File: config.mk
export PLATFORM = ihp-sg13g2
export DESIGN_NAME = alu_packet_engine
export DESIGN_NICKNAME = d
export VERILOG_FILES = /design/src/rtl/alu_packet_engine.sv
export SDC_FILE = /design/constraint.sdc
export NUM_CORES = 2
export LEC_CHECK = 0
export BUFFER_PORTS_ARGS = -buffer_cell sg13g2_buf_4
export CAP_MARGIN = 20
export CELL_PAD_IN_SITES_DETAIL_PLACEMENT = 0
export CELL_PAD_IN_SITES_GLOBAL_PLACEMENT = 1
export CORE_MARGIN = 25
export CORE_UTILIZATION = 50
export DETAILED_ROUTE_END_ITERATION = 12
export GPL_TIMING_DRIVEN = 0
export PLACE_DENSITY_LB_ADDON = 0.08
export SYNTH_ARGS = -nofsm -noshare
export SYNTH_HDL_FRONTEND = slang
export SYNTH_SLANG_ARGS = --single-unit
File: constraint.sdc
create_clock -name clk_i -period 5.45 [get_ports clk_i]
set_clock_uncertainty 0.15 [all_clocks]
set_input_delay 0.2725 -clock clk_i [delete_from_list [all_inputs] [get_ports clk_i]]
set_output_delay 0.2725 -clock clk_i [all_outputs]
set_load 0.005 [all_outputs]
File: src/rtl/alu_packet_engine.sv
// Packet responder: parses {opcode, 0x00, len_lo, len_hi} headers from the RX byte
// stream and answers with echoed payload or a 32-bit ADD/MUL/DIV result, LSB first.
module alu_packet_engine #(
  parameter logic [7:0] OPCODE_ECHO = 8'hEC,
  parameter logic [7:0] OPCODE_ADD  = 8'hAD,
  parameter logic [7:0] OPCODE_MUL  = 8'h88,
  parameter logic [7:0] OPCODE_DIV  = 8'hD1
) (
  input  logic       clk_i,
  input  logic       rst_i,
  input  logic [7:0] rx_data_i,
  input  logic       rx_valid_i,
  output logic       rx_ready_o,
  output logic [7:0] tx_data_o,
  output logic       tx_valid_o,
  input  logic       tx_ready_i,
  output logic       busy_o,
  output logic       error_o
);

  typedef enum logic [3:0] {
    S_HDR0, S_HDR1, S_HDR2, S_HDR3, S_ECHO, S_OPND, S_DIVRUN, S_DIVFIX, S_RESULT, S_DRAIN
  } state_t;

  state_t      state_q, state_d;
  logic [7:0]  op_q, op_d;
  logic [7:0]  len_lo_q, len_lo_d;
  logic [15:0] cnt_q, cnt_d;
  logic [1:0]  byte_idx_q, byte_idx_d;
  logic [23:0] word_q, word_d;
  logic [1:0]  word_cnt_q, word_cnt_d;
  logic [31:0] acc_q, acc_d;
  logic [31:0] dvsr_q, dvsr_d;
  logic [31:0] rem_q, rem_d;
  logic        neg_q, neg_d;
  logic        dvz_q, dvz_d;
  logic [4:0]  div_cnt_q, div_cnt_d;
  logic [1:0]  res_idx_q, res_idx_d;
  logic [7:0]  echo_data_q, echo_data_d;
  logic        echo_full_q, echo_full_d;

  logic        rx_fire, tx_fire, is_math, last_word;
  logic [15:0] len_full, pay_cnt;
  logic [31:0] word_full, dd_fin, dv_fin, dd_mag, dv_mag;
  logic [32:0] rem_sh, diff;

  always_comb begin
    case (state_q)
      S_HDR0, S_HDR1, S_HDR2, S_HDR3, S_OPND, S_DRAIN: rx_ready_o = 1'b1;
      S_ECHO:  rx_ready_o = !echo_full_q;
      default: rx_ready_o = 1'b0;
    endcase
  end

  assign tx_valid_o = (state_q == S_RESULT) || echo_full_q;
  assign tx_data_o  = (state_q == S_RESULT) ? acc_q[{res_idx_q, 3'b000} +: 8] : echo_data_q;
  assign busy_o     = (state_q != S_HDR0);
  assign rx_fire    = rx_valid_i && rx_ready_o;
  assign tx_fire    = tx_valid_o && tx_ready_i;

  assign is_math   = (op_q == OPCODE_ADD) || (op_q == OPCODE_MUL) || (op_q == OPCODE_DIV);
  assign len_full  = {rx_data_i, len_lo_q};
  assign pay_cnt   = (len_full >= 16'd4) ? len_full - 16'd4 : 16'd0;
  assign word_full = {rx_data_i, word_q};
  assign last_word = (byte_idx_q == 2'd3);

  // Operands as they stand once the final payload byte lands, so the divider can load directly.
  assign dd_fin = (last_word && word_cnt_q == 2'd0) ? word_full : acc_q;
  assign dv_fin = (last_word && word_cnt_q == 2'd1) ? word_full : dvsr_q;
  assign dd_mag = dd_fin[31] ? -dd_fin : dd_fin;
  assign dv_mag = dv_fin[31] ? -dv_fin : dv_fin;

  assign rem_sh = {rem_q, acc_q[31]};
  assign diff   = rem_sh - {1'b0, dvsr_q};

  // NOTE: every signal driven here gets a default first, so no path can infer a latch.
  always_comb begin
    state_d     = state_q;
    op_d        = op_q;
    len_lo_d    = len_lo_q;
    cnt_d       = cnt_q;
    byte_idx_d  = byte_idx_q;
    word_d      = word_q;
    word_cnt_d  = word_cnt_q;
    acc_d       = acc_q;
    dvsr_d      = dvsr_q;
    rem_d       = rem_q;
    neg_d       = neg_q;
    dvz_d       = dvz_q;
    div_cnt_d   = div_cnt_q;
    res_idx_d   = res_idx_q;
    echo_data_d = echo_data_q;
    echo_full_d = echo_full_q;
    error_o     = 1'b0;
    case (state_q)
      S_HDR0: if (rx_fire) begin
        op_d    = rx_data_i;
        state_d = S_HDR1;
      end
      S_HDR1: if (rx_fire) state_d = S_HDR2;
      S_HDR2: if (rx_fire) begin
        len_lo_d = rx_data_i;
        state_d  = S_HDR3;
      end
      S_HDR3: if (rx_fire) begin
        cnt_d      = pay_cnt;
        byte_idx_d = 2'd0;
        word_cnt_d = 2'd0;
        res_idx_d  = 2'd0;
        acc_d      = (op_q == OPCODE_MUL) ? 32'd1 : 32'd0;
        dvsr_d     = 32'd0;
        if (op_q == OPCODE_ECHO) begin
          state_d = (pay_cnt == 16'd0) ? S_HDR0 : S_ECHO;
        end else if (is_math) begin
          state_d = (pay_cnt == 16'd0) ? S_RESULT : S_OPND;
        end else begin
          error_o = 1'b1;
          state_d = (pay_cnt == 16'd0) ? S_HDR0 : S_DRAIN;
        end
      end
      S_ECHO: begin
        if (rx_fire) begin
          echo_data_d = rx_data_i;
          echo_full_d = 1'b1;
          cnt_d       = cnt_q - 16'd1;
        end
        if (tx_fire) begin
          echo_full_d = 1'b0;
          if (cnt_q == 16'd0) state_d = S_HDR0;
        end
      end
      S_OPND: if (rx_fire) begin
        cnt_d      = cnt_q - 16'd1;
        byte_idx_d = byte_idx_q + 2'd1;
        word_d     = word_full[31:8];
        if (last_word) begin
          if (word_cnt_q != 2'd2) word_cnt_d = word_cnt_q + 2'd1;
          if (op_q == OPCODE_ADD)      acc_d = acc_q + word_full;
          else if (op_q == OPCODE_MUL) acc_d = acc_q * word_full;
          else if (word_cnt_q == 2'd0) acc_d = word_full;
          else if (word_cnt_q == 2'd1) dvsr_d = word_full;
        end
        if (cnt_q == 16'd1) begin
          if (op_q == OPCODE_DIV) begin
            acc_d     = dd_mag;
            dvsr_d    = dv_mag;
            rem_d     = 32'd0;
            neg_d     = dd_fin[31] ^ dv_fin[31];
            dvz_d     = (dv_fin == 32'd0);
            div_cnt_d = 5'd0;
            state_d   = S_DIVRUN;
          end else begin
            state_d = S_RESULT;
          end
        end
      end
      // Restoring divide: acc_q shifts out dividend bits and shifts in quotient bits.
      S_DIVRUN: begin
        if (!diff[32]) begin
          rem_d = diff[31:0];
          acc_d = {acc_q[30:0], 1'b1};
        end else begin
          rem_d = rem_sh[31:0];
          acc_d = {acc_q[30:0], 1'b0};
        end
        div_cnt_d = div_cnt_q + 5'd1;
        if (div_cnt_q == 5'd31) state_d = S_DIVFIX;
      end
      S_DIVFIX: begin
        if (dvz_q)      acc_d = 32'hFFFF_FFFF;
        else if (neg_q) acc_d = -acc_q;
        res_idx_d = 2'd0;
        state_d   = S_RESULT;
      end
      S_RESULT: if (tx_fire) begin
        res_idx_d = res_idx_q + 2'd1;
        if (res_idx_q == 2'd3) state_d = S_HDR0;
      end
      S_DRAIN: if (rx_fire) begin
        cnt_d = cnt_q - 16'd1;
        if (cnt_q == 16'd1) state_d = S_HDR0;
      end
      default: state_d = S_HDR0;
    endcase
  end

  // NOTE: reset is synchronous here; registers use <= so all update together at the edge.
  always_ff @(posedge clk_i) begin
    if (rst_i) begin
      state_q     <= S_HDR0;
      op_q        <= 8'd0;
      len_lo_q    <= 8'd0;
      cnt_q       <= 16'd0;
      byte_idx_q  <= 2'd0;
      word_q      <= 24'd0;
      word_cnt_q  <= 2'd0;
      acc_q       <= 32'd0;
      dvsr_q      <= 32'd0;
      rem_q       <= 32'd0;
      neg_q       <= 1'b0;
      dvz_q       <= 1'b0;
      div_cnt_q   <= 5'd0;
      res_idx_q   <= 2'd0;
      echo_data_q <= 8'd0;
      echo_full_q <= 1'b0;
    end else begin
      state_q     <= state_d;
      op_q        <= op_d;
      len_lo_q    <= len_lo_d;
      cnt_q       <= cnt_d;
      byte_idx_q  <= byte_idx_d;
      word_q      <= word_d;
      word_cnt_q  <= word_cnt_d;
      acc_q       <= acc_d;
      dvsr_q      <= dvsr_d;
      rem_q       <= rem_d;
      neg_q       <= neg_d;
      dvz_q       <= dvz_d;
      div_cnt_q   <= div_cnt_d;
      res_idx_q   <= res_idx_d;
      echo_data_q <= echo_data_d;
      echo_full_q <= echo_full_d;
    end
  end

endmodule
==> run_results.csv <==
group,metric,value,unit
final_layout,utilization,0.595,
yosys,synth.avg_cell_area,11.2,µm²
route,top_layer,"Metal5",
floorplanning,rows,100,
yosys,yosys_register_bits,178,
global_routing,overflow,0,
pwr,swShare,0.347,
clock_network,clkSinkCount,178,
critical_path,rr_endpoint,"acc_q[26]$_SDFFE_PP0P_",
yosys,seq_area_frac_synth,0.121,
sta,rsz0062_at_grt,"true",
final_layout,final_cells,7531,
critical_path,cp_max_fo,8,
pwr,max-vdd-ir-drop,4.88,mV
sta,fin_crit_sh,0.986,
global_routing,grt.total_usage,0.171,
critical_path,max_stage_delay,0.33,ns
yosys,ys_warn_count,1,
final_layout,multi_input_area,0.0550,mm²
critical_path,path_delay_family,"compound AO/OA/AOI/OAI gates",
sta,drv_fanout,1,
placement,place.port_buffers,15,
floorplanning,dieArea,0.185,mm²
sta,slew_violations,0,
pwr,power.share.clock,0.287,
final_layout,fillerInstances,8493,
floorplanning,n_tap_cell,0,
final_layout,layout_common_cells,"buf_1 (1,095), nand2_1 (1,055), xnor2_1 (832)",
yosys,netlist_area,0.0721,mm²
route,wire_per_inst,34.0,µm
global_routing,antenna_found_initial,0,
route,ant_nets,0,
pwr,switchingPower,2.30,mW
critical_path,startpoint_type,"register",
route,first_iter_violations,4819,
critical_path,cp.buffers_inverters,14,
final_layout,mostFrequentLayoutCell,"buf_1",
final_layout,seq_area,0.00874,mm²
route,drc,0,
route,dr.pass1.iters,7,
critical_path,rrSetupSlack,0.08,ns
placement,placed_cells,6997,
sta,worst_pin_slew,0.664,ns
min_path,hold_path.class,"reg2reg",
critical_path,path_depth,41,
yosys,synthDistinctLibCells,41,
pwr,power.total,6.63,mW
clock_network,numCtsBuffers,49,
sta,hold_viol,0,
critical_path,crit_start,"acc_q[4]$_SDFFE_PP0P_",
clock_network,cts_max_path_buffers,3,
pwr,internal_power,4.32,mW
placement,place_congestion,0.615,
floorplanning,die_w,430,µm
critical_path,critical_path_class,"reg2reg",
route,viasPerCell,6.64,
run_status,status,"finished, violations left",
min_path,holdPathStages,2,
pwr,leakagePower,4080,nW
floorplanning,io-pin-count,24,
floorplanning,die_y,430,µm
critical_path,crit_slowest_cell,"xnor2_1",
sta,timing.fmax,186,MHz
clock_network,cts_root_buf,"buf_16",
clock_network,clk_latency,0.31,ns
global_routing,grt_pass1_vias,45137,
route,wirelength,256,mm
sta,setup_viol,0,
route,via_count,49990,
final_layout,drive_above_1_share,0.0973,
route,wl_metal4,37.9,mm
route,route.layer.metal2.wl,107,mm
sta,relSlewSlack,0.735,
job,cap_violations,0,
yosys,synth_flop_cell,"dfrbpq_1",
critical_path,critPathArrivalTime,5.33,ns
pwr,combPwrFrac,0.420,
run_status,violations,"fanout limit",
global_routing,grt_pass1_wl,354,mm
final_layout,syn2layout_area_growth,18.4,%
yosys,synthCells,6410,
floorplanning,core_area,0.143,mm²
sta,post-route-min-period,5.37,ns
pwr,p_seq_frac,0.293,
route,wl_metal3,106,mm
pwr,p_per_area,77.6,mW/mm²
global_routing,grt_max_degree,17,
clock_network,clk_pin_slew,0.02,ns
critical_path,end_kind,"register",
clock_network,cts_tree,"built",
critical_path,rr_worst_depth,41,
critical_path,r2r_start,"acc_q[4]$_SDFFE_PP0P_",
floorplanning,initial_core_util,0.503,
placement,hpwl,207,mm
clock_network,cts_max_level,5,
final_layout,layout.nets,7530,
critical_path,worst_ep_required_time,5.40,ns
critical_path,crit_end,"acc_q[26]$_SDFFE_PP0P_",
-- synthesized netlist by cell type (27+ instances only) --
cell type	n	share of area
or2_1	133	0.017
or3_1	32	0.0056
a21oi_1	479	0.060
inv_1	146	0.011
nor4_1	28	0.0042
nand2_1	1083	0.11
buf_4	72	0.015
and2_1	174	0.022
xnor2_1	832	0.17
nand3_1	124	0.016
xor2_1	262	0.053
nor3_1	135	0.017
a21o_1	97	0.017
a221oi_1	117	0.024
buf_8	105	0.034
nor2_1	493	0.050
mux2_1	57	0.014
and3_1	27	0.0048
buf_2	84	0.011
nand3b_1	30	0.0053
a22oi_1	146	0.022
buf_1	464	0.047
nand4_1	102	0.015
nand2b_1	154	0.019
o21ai_1	695	0.087
nor2b_1	93	0.012
dfrbpq_1	178	0.12
-- cells by family after synthesis --
kind of cell	count (synthesis)	share of synthesized area
AND/OR/NAND/NOR	2646	0.304
AO/OA/AOI/OAI	1544	0.212
XOR/XNOR	1094	0.220
buffers and inverters	882	0.124
flip-flops	178	0.121
multiplexers	65	0.0186
other	1	0.000101
-- worst min-delay path by stage --
stage | end | startpoint
2_1_floorplan | neg_q$_SDFFE_PP0P_ | neg_q$_SDFFE_PP0P_
3_3_place_gp | neg_q$_SDFFE_PP0P_ | neg_q$_SDFFE_PP0P_
3_5_place_dp | echo_data_q[2]$_SDFFE_PP0P_ | echo_data_q[2]$_SDFFE_PP0P_
4_1_cts | echo_full_q$_SDFFE_PP0P_ | rst_i
5_1_grt | echo_full_q$_SDFFE_PP0P_ | rx_valid_i
6_report | echo_data_q[2]$_SDFFE_PP0P_ | echo_data_q[2]$_SDFFE_PP0P_
-- worst reg2reg max path: cells and delay by family, from the launching register on --
kind | cells | stage delay (ns)
AO/OA/AOI/OAI | 14 | 1.82
XOR/XNOR | 5 | 0.82
buffers and inverters | 14 | 1.39
multiplexers | 1 | 0.16
AND/OR/NAND/NOR | 7 | 0.65
flip-flops | 1 | 0.18
-- power by group through the flow --
stage / Sequential (mW) / Clock, mW / Combinational, mW
5_1_grt: 1.95 / 1.97 / 2.95
4_1_cts: 1.94 / 1.91 / 2.60
2_1_floorplan: 1.94 / 0 / 1.75
3_3_place_gp: 1.95 / 0 / 2.37
3_5_place_dp: 1.95 / 0 / 2.52
6_report: 1.94 / 1.90 / 2.78
-- per-layer routing --
metal,GRT usage,up-vias
Metal1,-,23439
Metal2,0.378,22731
Metal3,0.265,3439
Metal4,0.0469,381
Metal5,0.00944,-
-- registers in the layout, indices dropped and copies added (netlist names), 2 cells and up --
signal,cells
echo_data_q,8
word_cnt_q,2
word_q,24
len_lo_q,8
acc_q,32
op_q,8
res_idx_q,2
cnt_q,16
state_q,4
rem_q,32
dvsr_q,32
byte_idx_q,2
div_cnt_q,5
-- layout make-up --
type | count | share of cell area
plain buffers | 714 | 0.0971
diodes | 1 | 0.0000638
inverters | 147 | 0.00946
tie cells | 178 | 0.0151
clock buffers | 49 | 0.0260
clock inverters | 14 | 0.000893
flip-flops and latches | 178 | 0.102
repair buffers | 901 | 0.104
multi-input cells | 5349 | 0.645
-- metrics by stage --
stage | TNS (ns) | hold WS [ns] | cell area (µm²) | worst slack [ns]
after floorplan | 0 | 0.121 | 73400 | 1.27
after global placement | -0.622 | 0.135 | 73600 | -0.237
after detailed placement | -24.96 | 0.140 | 76400 | -1.65
after CTS | 0 | 0.142 | 81900 | 0.000110
after global routing | -2.45 | 0.160 | 85300 | -0.382
final | 0 | 0.147 | 85300 | 0.0779
-- timing repair --
action,4_1_cts,5_1_grt
gates resized for setup,262,276
endpoints found under the hold margin,1,0
endpoints found under the setup margin,28,42
hold buffers,1,0
setup buffers,269,247
pin swaps,143,297
Power figures use the tool's default switching activity.
